[src/rtl/dac_pkg.sv]
// Shared definitions for the DAC SPI arbiter: word width, channel command bytes,
// arbiter state encoding and the default power-up command words.
package dac_pkg;

    localparam int unsigned SPI_W = 24;

    localparam logic [7:0] CMD_CH_A = 8'h31;
    localparam logic [7:0] CMD_CH_B = 8'h32;

    localparam logic [SPI_W-1:0] INIT_CMD_0_DEF = 24'h380001;
    localparam logic [SPI_W-1:0] INIT_CMD_1_DEF = 24'h300003;

    // Bit positions within the one-hot winner vector
    localparam int unsigned WIN_AUDIO = 0;
    localparam int unsigned WIN_CTRL  = 1;

    typedef enum logic [1:0] {
        INIT_WAIT,
        INIT_HOLD,
        IDLE,
        HOLD
    } arb_state_t;

endpackage

[src/rtl/dac_req_arbiter.sv]
// Audio-first priority between the two requesters, with a run counter that
// hands the next slot to control after MAX_AUDIO_RUN consecutive audio grants.
module dac_req_arbiter
    import dac_pkg::*;
#(
    parameter int unsigned MAX_AUDIO_RUN = 4
) (
    input  logic       i_Clock,
    input  logic       i_Reset,
    input  logic       i_Audio_Req,
    input  logic       i_Ctrl_Req,
    input  logic       i_Grant,
    output logic [1:0] o_Winner
);

    localparam logic [3:0] RUN_MAX = 4'(MAX_AUDIO_RUN);

    logic [3:0] run_cnt;

    always_comb begin
        o_Winner = '0;
        if (i_Ctrl_Req && (!i_Audio_Req || run_cnt == RUN_MAX))
            o_Winner[WIN_CTRL] = 1'b1;
        else if (i_Audio_Req)
            o_Winner[WIN_AUDIO] = 1'b1;
    end

    // Only audio grants made while control is waiting extend the run
    always_ff @(posedge i_Clock) begin
        if (i_Reset)
            run_cnt <= '0;
        else if (i_Grant) begin
            if (o_Winner[WIN_CTRL] || !i_Ctrl_Req)
                run_cnt <= '0;
            else
                run_cnt <= run_cnt + 4'd1;
        end
    end

endmodule

[src/rtl/dac_spi_arbiter.sv]
// Shares the DAC_SPI_Out serialiser between audio and control requesters after
// replaying the two-word DAC init sequence; flags sends whose Ready never fell.
module dac_spi_arbiter
    import dac_pkg::*;
#(
    parameter logic [SPI_W-1:0] INIT_CMD_0    = INIT_CMD_0_DEF,
    parameter logic [SPI_W-1:0] INIT_CMD_1    = INIT_CMD_1_DEF,
    parameter int unsigned      MAX_AUDIO_RUN = 4,
    parameter logic [7:0]       TIMEOUT       = 8'd255
) (
    input  logic             i_Clock,
    input  logic             i_Reset,
    input  logic             i_Audio_Req,
    input  logic [SPI_W-1:0] i_Audio_Data,
    output logic             o_Audio_Ack,
    input  logic             i_Ctrl_Req,
    input  logic [SPI_W-1:0] i_Ctrl_Data,
    output logic             o_Ctrl_Ack,
    input  logic             i_DAC_Ready,
    output logic [SPI_W-1:0] o_DAC_Data,
    output logic             o_DAC_Send,
    output logic             o_Init_Done,
    output logic             o_Error
);

    arb_state_t       state, state_n;
    logic             init_idx, init_idx_n;
    logic [SPI_W-1:0] data_n;
    logic             send_n, audio_ack_n, ctrl_ack_n, done_n, error_n;
    logic [7:0]       tmo_cnt, tmo_cnt_n;
    logic             grant, expired;
    logic [1:0]       winner;

    dac_req_arbiter #(
        .MAX_AUDIO_RUN (MAX_AUDIO_RUN)
    ) u_req_arbiter (
        .i_Clock     (i_Clock),
        .i_Reset     (i_Reset),
        .i_Audio_Req (i_Audio_Req),
        .i_Ctrl_Req  (i_Ctrl_Req),
        .i_Grant     (grant),
        .o_Winner    (winner)
    );

    assign expired = i_DAC_Ready && (tmo_cnt == TIMEOUT - 8'd1);

    always_ff @(posedge i_Clock) begin
        if (i_Reset) begin
            state       <= INIT_WAIT;
            init_idx    <= 1'b0;
            o_DAC_Data  <= '0;
            o_DAC_Send  <= 1'b0;
            o_Audio_Ack <= 1'b0;
            o_Ctrl_Ack  <= 1'b0;
            o_Init_Done <= 1'b0;
            o_Error     <= 1'b0;
            tmo_cnt     <= '0;
        end else begin
            state       <= state_n;
            init_idx    <= init_idx_n;
            o_DAC_Data  <= data_n;
            o_DAC_Send  <= send_n;
            o_Audio_Ack <= audio_ack_n;
            o_Ctrl_Ack  <= ctrl_ack_n;
            o_Init_Done <= done_n;
            o_Error     <= error_n;
            tmo_cnt     <= tmo_cnt_n;
        end
    end

    always_comb begin
        state_n     = state;
        init_idx_n  = init_idx;
        data_n      = o_DAC_Data;
        send_n      = o_DAC_Send;
        audio_ack_n = 1'b0;
        ctrl_ack_n  = 1'b0;
        done_n      = o_Init_Done;
        error_n     = o_Error;
        tmo_cnt_n   = tmo_cnt;
        grant       = 1'b0;

        case (state)
            INIT_WAIT: begin
                if (i_DAC_Ready) begin
                    data_n    = init_idx ? INIT_CMD_1 : INIT_CMD_0;
                    send_n    = 1'b1;
                    tmo_cnt_n = '0;
                    state_n   = INIT_HOLD;
                end
            end
            INIT_HOLD, HOLD: begin
                // A timed-out word is treated as sent; only the sticky flag records it
                if (!i_DAC_Ready || expired) begin
                    send_n = 1'b0;
                    if (expired)
                        error_n = 1'b1;
                    if (state == HOLD)
                        state_n = IDLE;
                    else if (init_idx) begin
                        done_n  = 1'b1;
                        state_n = IDLE;
                    end else begin
                        init_idx_n = 1'b1;
                        state_n    = INIT_WAIT;
                    end
                end else begin
                    tmo_cnt_n = tmo_cnt + 8'd1;
                end
            end
            IDLE: begin
                if (i_DAC_Ready && (winner != '0)) begin
                    grant       = 1'b1;
                    data_n      = winner[WIN_CTRL] ? i_Ctrl_Data : i_Audio_Data;
                    send_n      = 1'b1;
                    audio_ack_n = winner[WIN_AUDIO];
                    ctrl_ack_n  = winner[WIN_CTRL];
                    tmo_cnt_n   = '0;
                    state_n     = HOLD;
                end
            end
        endcase
    end

endmodule

[config.mk]
export PLATFORM = asap7
export DESIGN_NAME = dac_spi_arbiter
export DESIGN_NICKNAME = d
export VERILOG_FILES = /design/src/rtl/dac_pkg.sv /design/src/rtl/dac_req_arbiter.sv /design/src/rtl/dac_spi_arbiter.sv
export SDC_FILE = /design/constraint.sdc
export NUM_CORES = 1
export LEC_CHECK = 0
export ABC_AREA = 1
export BUFFER_PORTS_ARGS = -buffer_cell BUFx2_ASAP7_75t_R
export CORE_ASPECT_RATIO = 1.2
export CORE_MARGIN = 1
export CORE_UTILIZATION = 45
export CORNER = BC
export CTS_BUF_LIST = BUFx4_ASAP7_75t_R BUFx8_ASAP7_75t_R BUFx16f_ASAP7_75t_R
export DETAILED_ROUTE_END_ITERATION = 10
export PLACE_DENSITY = 0.83
export SLEW_MARGIN = 20
export SYNTH_ARGS = -nofsm -noshare
export SYNTH_HDL_FRONTEND = slang
export SYNTH_SLANG_ARGS = --single-unit
[constraint.sdc]
# times in ps, capacitances in fF
create_clock -name i_Clock -period 390 [get_ports i_Clock]
set_input_delay 39 -clock i_Clock [delete_from_list [all_inputs] [get_ports i_Clock]]
set_output_delay 39 -clock i_Clock [all_outputs]
set_load 0.5 [all_outputs]
# --- Word-level counts from Yosys, hierarchy flattened ---
# Index checks and enable logic that the tools add are counted.
op_classes:
  addsub: 2
  eq_ne: 9
  bitwise: 3
  n_reduce_logical: 20
  muxes: 25
ops:
  columns: ["op", "count"]
  rows:
  - ["$mux 24", 3]
  - ["$pmux 24 s2", 1]
  - ["$mux 8", 3]
  - ["$pmux 8 s3", 1]
  - ["$mux 20", 1]
  - ["$reduce_and 3->1", 5]
  - ["$mux 2", 5]
  - ["$add 8x1->8 const B", 1]
  - ["$eq 8x8->1 const B", 1]
  - ["$mux 1", 8]
  - ["$ne 2x2->1 const B", 4]
  - ["$pmux 2 s3", 1]
  - ["$add 4x1->4 const B", 1]
  - ["$eq 2x2->1 const B", 2]
  - ["$eq 4x3->1 const B", 1]
  - ["$mux 4", 1]
  - ["$reduce_and 4->1", 1]
  - ["$reduce_bool 2->1", 2]
  - ["$logic_and 1x1->1", 3]
  - ["$logic_not 1->1", 3]
  - ["$logic_or 1x1->1", 3]
  - ["$not 1->1", 3]
  - ["$pmux 1 s3", 1]
  - ["$reduce_or 3->1", 1]
  - ["other kinds (3)", 3]
word_totals:
  wordCells: 69
  inputBits: 53
  regBits: 44
  output_inout_bits: 29

# --- Longest topological paths before layout ---
# Gate-level depths: netlist (run 1).
logic_depth:
  depth_word: 8
  ltp_mapped: 8
  mapped_depth_nobuf: 8

# --- Cells and area by module ---
# A second synthesis (run 1) with hierarchy kept.
unflattened:
  hier_cells: 299
  hier_area_um2: 35.969
by_module_without_submodules:
  columns: ["module", "instances", "cells_per_inst", "seq_area_each_um2", "area_per_inst_um2"]
  rows:
  - ["dac_spi_arbiter", 1, 271, 11.372, 32.499]
  - ["dac_req_arbiter", 1, 28, 1.166, 3.470]

# --- Worst setup path after synthesis (run 1) ---
# Ideal clock, no wire load.
synth_path:
  path_type: "register to register"
  from: "reg tmo_cnt[2]"
  to: "reg tmo_cnt[5]"
  path_slack_ps: 204.3
  path_stages_with_launch: 9
  setup_ps: 15.2
  required_ps: 374.8
  synth_period_minus_slack_ps: 185.7
  arrival_time_ps: 170.5
  path_buffers: 0
  path_cell_list: "DFFHQNx1 > INVx1 > NAND2x1 > NOR2x1 > INVx1 > OAI21x1 > NAND2x1 > NAND2x1 > AOI21x1"
synth_via:
  elab_chain_cells: 5
  word_cells_on_any_way: 8
  cone_classes: "add/sub: 1; eq/ne: 2; mux: 2; reduce/logical: 3"
synth_lines:
  columns: ["item", "line", "source"]
  rows:
  - ["start: declaration", "dac_spi_arbiter.sv:30", "logic [7:0] tmo_cnt, tmo_cnt_n;"]
  - ["start signal: assignment", "dac_spi_arbiter.sv:67", "tmo_cnt <= tmo_cnt_n;"]
  - ["branches (longest 5 deep; another with $add 8x1->8)", null, null]
# Parallel ways; which one is timed is not known. The select of a mux whose other input is x is not followed.
# A chain may end at the register's enable or synchronous reset.

# --- Worst setup path after layout (run 1) ---
layout_path:
  from: "reg state[1]"
  to: "reg o_DAC_Data[12]"
layout_via:
  elab_chain_cells: 3
  word_cells_on_any_way: 7
  cone_classes: "eq/ne: 3; mux: 1; reduce/logical: 3"
layout_lines:
  columns: ["item", "line", "source"]
  rows:
  - ["start: declaration", "dac_spi_arbiter.sv:26", "arb_state_t state, state_n;"]
  - ["start signal: assignment", "dac_spi_arbiter.sv:59", "state <= state_n;"]
  - ["$eq 2x2->1 / $logic_not 2->1 (equally long branches)", "dac_spi_arbiter.sv:83", "case (state)"]
  - ["$ne 2x2->1 (no line) / $reduce_bool 2->1 (equally long branches)", null, null]
  - ["$reduce_and 3->1 (no line)", null, null]
  - ["end signal: assignment", "dac_spi_arbiter.sv:61", "o_DAC_Data <= data_n;"]
  - ["end: declaration", "dac_spi_arbiter.sv:20", "output logic [SPI_W-1:0] o_DAC_Data,"]
# Parallel ways exist; a longest one is shown, timed or not.

==> flow_metrics.tcl, run 1 <==
set metrics [dict create \
    outcome "finished, final reports clean" \
    drive_above_1_share_pct 30.0 \
    die_area_um2 117 \
    post-route-util_pct 56.9 \
    reg2reg_depth 5 \
    overflow 0 \
    hold_buffers 0 \
    pin_count 82 \
    end_kind "flip-flop" \
    critical_path.endpoint "o_DAC_Data[12]" \
    ys_seq_area_share_pct 36.0 \
    htreeDepth 2 \
    powerDensity_nw_per_um2 7910 \
    path_class "flip-flop to flip-flop" \
    syn-num-nets 337 \
    grt_setup_unrepaired "false" \
    postSynthAreaPerCell_um2 0.123 \
    die_w_um 10.0 \
    cts.sinks 43 \
    place_congestion 0.521 \
    rr_startpoint "state[1]" \
    finalMaxSlewViolations 0 \
    placed_area_um2 42.0 \
    reg2reg_slack_ps 139 \
    ir_drop_uv 2260 \
    finalCritPeriodShare_pct 64.3 \
    areaGrowthSynthToFinish_pct 23.3 \
    io_buffer_count 81 \
    yosys_warnings 1 \
    tightest_slew_ps 177 \
    cts_buffers 5 \
    grt_pass1_wl_um 1160 \
    crit_required_ps 420 \
    ys_ff_latch 43 \
    p_leak_nw 24.5 \
    clockRootBuffer "BUFx4" \
    drt_first_pass_iters 4 \
    synth.distinct_cells 25 \
    synth_area_um2 34.8 \
    vias_per_cell 5.94 \
    setup_slack_ps 139 \
    drc 0 \
    fp-row-count 35 \
    track_usage_pct 7.59 \
    stdcell_area_um2 43.0 \
    fin_crit_ps 251 \
    finalSetupTns_ps 0 \
    drt_wl_total_um 705 \
    seqCellArea_um2 12.5 \
    multiInputGateArea_um2 18.9 \
    maxCapViolations 0 \
    place_worst_setup_slack_ps 139 \
    nFillCells 420 \
    routed-via-count 2571 \
    slew_headroom_pct 44.6 \
    post-dp-hpwl_um 564 \
    max_freq_ghz 3.99 \
    min_path_type "input pin to flip-flop" \
    syn_inst 284 \
    critPathArrivalTime_ps 281 \
    hold_viol 0 \
    wl_m2_um 268 \
    antennaDiodeCount 0 \
    setup.worst_path.start_class "flip-flop" \
    wl_per_cell_um 1.63 \
    cts-resized-gates 0 \
    startpoint "state[1]" \
    core-area_um2 75.5 \
    clk_latency_ps 42 \
    setup_viol 0 \
    initial_core_util_pct 46.1 \
    die_y_um 11.6 \
    rr_endpoint "o_DAC_Data[12]" \
    post-cts-setup-buffers 0 \
    grt_max_degree 29 \
    wl_m3_um 316 \
    ant_nets 0 \
    nNetsFinal 415 \
    skew_ps 2.25 \
    grt_pass1_vias 2535 \
    path_clk_slew_ps 19 \
    final_common_cell "BUFx2" \
    mostFrequentLayoutCells "BUFx2, INVx1, DFFHQNx1" \
    crit_fanout 20 \
    cts_buffer_depth 2 \
    cts_tree "done" \
    m4_length_um 93 \
    drtIter0Drc 37 \
]
[state kept, by name (all words and copies together), names as in the netlist]
| signal | cells |
|---|---|
| init_idx | 1 |
| o_Audio_Ack | 1 |
| o_Init_Done | 1 |
| u_req_arbiter.run_cnt | 4 |
| tmo_cnt | 8 |
| state | 2 |
| o_DAC_Data | 24 |
| o_Error | 1 |
| o_Ctrl_Ack | 1 |
[synth_stat cells, drive strengths merged]
cell type,number,area (um2)
AOI22,1,0.146
OR3,3,0.262
AND4,1,0.102
AOI21,27,3.15
AND3,5,0.437
XOR2,2,0.321
AND2,6,0.525
OAI21,31,3.62
NAND2,25,2.25
OR2,2,0.175
OA21,4,0.408
BUF,11,0.904
INV,55,2.46
DFFHQN,43,12.5
NAND3,7,1.25
AO21,10,0.875
OR4,1,0.102
NOR2,34,2.97
OAI22,16,2.33
[where the power goes]
part           total, mW  internal, mW  leakage [nW]  switching [mW]
clock              0.117        0.0606         0.815          0.0561
combinational     0.0521        0.0203          16.7          0.0318
sequential         0.171         0.169          7.06         0.00220
total              0.340         0.250          24.5          0.0901
[routing by layer]
layer	global-route usage, %	vias to the layer above	part of all wire [%]
M7	0	-	0
M6	0	0	0
M5	2.47	0	3.8
M4	2.36	33	13
M3	14.3	146	45
M2	18.0	1327	38
M1	-	1065	-
[final cells by class]
class,count,share of cell area (%)
timing repair buffer,82,14.0
sequential,43,29.2
inverter,55,5.74
tap,70,4.75
clock buffer,7,2.17
multi-input combinational,175,44.1
clock inverter,1,0.136
[how the worst min path moves through the flow]
stage / startpoint / endpoint / slack (ps) / cells after the start
final: i_Audio_Data[18] / o_DAC_Data[18] / 8 / 3
after global routing: i_Audio_Data[18] / o_DAC_Data[18] / 6 / 3
after CTS: i_Audio_Data[5] / o_DAC_Data[5] / 7 / 3
after detailed placement: o_DAC_Data[16] / o_DAC_Data[16] / 36 / 1
after global placement: o_DAC_Data[17] / o_DAC_Data[17] / 36 / 1
after floorplan: o_DAC_Data[10] / o_DAC_Data[10] / 35 / 1
[worst max-delay path, stage by stage, from the launching register on]
cell,delay [ps]
DFFHQNx1,56
INVx1,21
NAND3x2,18
NOR2x1,80
INVx1,37
OAI21x1,17
[cells by family (layout without fill, tap and decap cells)]
| family | count (synthesis) | count (layout) | synth area share [%] |
|---|---|---|---|
| xor gates and xnor gates | 2 | 2 | 0.921 |
| AOI/OAI and AO/OA | 89 | 89 | 30.2 |
| buffers and inverters | 66 | 145 | 9.67 |
| DFF | 43 | 43 | 36.0 |
| and+or+nand+nor | 84 | 84 | 23.2 |
[metrics by stage]
step	hold slack [ps]	instances	total power, mW
2_1_floorplan	35.0	284	0.211
3_3_place_gp	35.5	425	0.229
3_5_place_dp	35.7	425	0.230
4_1_cts	7.44	433	0.342
5_1_grt	6.27	433	0.349
6_report	8.13	433	0.340
(Power assumes the default switching activity.)
==> run 2: changes to the inputs <==
==> constraint.sdc (replaced) <==
# times in ps, capacitances in fF
create_clock -name i_Clock -period 250 [get_ports i_Clock]
set_input_delay 25 -clock i_Clock [delete_from_list [all_inputs] [get_ports i_Clock]]
set_output_delay 25 -clock i_Clock [all_outputs]
set_load 0.5 [all_outputs]
==> run 2 against run 1 <==
Effect of this change:
- via count is 7.2% higher
- cell count is 11% higher
- combinational power is 77% higher
- cell area is 7.7% higher
- register-to-register slack worse by 97 ps
- global-route usage is 0.25 points higher
- total power is 50% higher
- die area stayed put
- routed wire length is 2.3% higher
- largest power group unchanged
==> flow_metrics.tcl, run 2 (synthesis results as in run 1) <==
set metrics [dict create \
    finalCritPeriodShare_pct 83.1 \
    crit_fanout 15 \
    crit_family "buffers and inverters" \
    hold_viol 0 \
    initial_core_util_pct 46.1 \
    slew_headroom_pct 74.3 \
    m4_length_um 82 \
    finalMaxSlewViolations 0 \
    drc 0 \
    areaGrowthSynthToFinish_pct 32.8 \
    whs_ps 6.63 \
    cts_buffer_depth 2 \
    final_common_cell "BUFx2" \
    post-dp-hpwl_um 547 \
    post-route-util_pct 61.2 \
    grt_pass1_vias 2704 \
    rr_startpoint "state[1]" \
    wl_m3_um 328 \
    track_usage_pct 7.84 \
    die_y_um 11.6 \
    seqCellArea_um2 12.5 \
    slowest_delay_ps 58 \
    critPathArrivalTime_ps 250 \
    mostFrequentLayoutCells "BUFx2, INVx1, DFFHQNx1" \
    outcome "finished, final reports clean" \
    end_kind "flip-flop" \
    drtIter0Drc 15 \
    hold_start "i_Reset" \
    antennaDiodeCount 0 \
    fin_crit_ps 208 \
    power_mw 0.508 \
    die_w_um 10.0 \
    wl_m2_um 286 \
    ir_drop_uv 3320 \
    reg_top3 "o_DAC_Data x24, tmo_cnt x8, u_req_arbiter.run_cnt x4" \
    clk_latency_ps 42 \
    core-area_um2 75.5 \
    ant_nets 0 \
    io_buffer_count 81 \
    nNetsFinal 461 \
    setup_viol 0 \
    drt_first_pass_iters 3 \
    grt_max_degree 29 \
    routed-via-count 2755 \
    crit_buf_inv 3 \
    tightest_slew_ps 82.3 \
    cts.sinks 43 \
    maxCapViolations 0 \
    path_clk_slew_ps 19 \
    htreeDepth 2 \
    setup.worst_path.start_class "flip-flop" \
    largest_register_ffs 24 \
    pin_count 82 \
    largest_register "o_DAC_Data" \
    drt_wl_total_um 721 \
    max_freq_ghz 4.81 \
    cts_buffers 5 \
    overflow 0 \
    min_path_type "input pin to flip-flop" \
    cts_tree "done" \
    place_congestion 0.521 \
    fp-row-count 35 \
    die_area_um2 117 \
    cp_slowest_cell "DFFHQNx1" \
    grt_pass1_wl_um 1210 \
    wl_per_cell_um 1.51 \
    drive_above_1_share_pct 37.9 \
    clockRootBuffer "BUFx4" \
    post-cts-setup-buffers 0 \
    powerDensity_nw_per_um2 11000 \
    vias_per_cell 5.75 \
    startpoint "state[1]" \
    multiInputGateArea_um2 18.9 \
    path_cells "INVx1, NAND3x2, NOR2x1, BUFx6f, OAI21x1, OAI22x1, BUFx2" \
    skew_ps 2.40 \
    path_class "flip-flop to flip-flop" \
    crit_required_ps 292 \
    grt_setup_unrepaired "false" \
    p_leak_nw 27.0 \
    nFillCells 352 \
    finalSetupTns_ps 0 \
]
run 2: cell count changes in the layout (fill, tap and decap cells not counted), sizes merged:
cell,delta
INV,+1
BUF,+45
run 2: final cells by class:
cell class | count | area share (%)
Clock buffer | 6 | 1.32
Clock inverter | 2 | 0.315
Inverter | 55 | 5.33
Multi-Input combinational cell | 175 | 40.9
Sequential cell | 43 | 27.1
Tap cell | 70 | 4.41
Timing Repair Buffer | 128 | 20.6
run 2: metal layers:
layer	vias to the layer above	GRT usage (%)	part of all wire, %
M1	1157	-	-
M2	1415	18.2	40
M3	153	15.2	45
M4	30	2.57	11
M5	0	2.26	3.3
M6	0	0	0
M7	-	0	0
run 2: worst register-to-register path, stage by stage, from the launching register on:
cell,delay (ps)
DFFHQNx1,58
INVx1,19
NAND3x2,28
NOR2x1,32
BUFx6f,30
OAI21x1,14
OAI22x1,11
BUFx2,16
run 2: what timing repair did:
action,4_1_cts,5_1_grt
hold buffers,42,0
resized for setup,0,0
endpoints found under the hold margin,23,0
setup endpoints to repair,0,0
run 2: power breakdown:
group	switching, mW	total [mW]	internal (mW)
clock	0.0880	0.150	0.0619
combinational	0.0521	0.0920	0.0399
sequential	0.00356	0.267	0.263
run 2: stage by stage:
stage          cell area, um2  instances  setup WS (ps)
3_3_place_gp             42.4        429           48.3
3_5_place_dp             42.4        429           43.2
2_1_floorplan            34.8        284           64.3
5_1_grt                  46.2        479           34.4
4_1_cts                  46.2        479           44.0
6_report                 46.2        479           42.3
run 2: worst paths after layout:
path                                   end  slack, ps  depth (start not counted)
hold / removal    u_req_arbiter.run_cnt[3]          7                          2
hold reg to reg                   init_idx         36                          1
setup / recovery            o_DAC_Data[17]         42                          7
setup reg to reg            o_DAC_Data[17]         42                          7
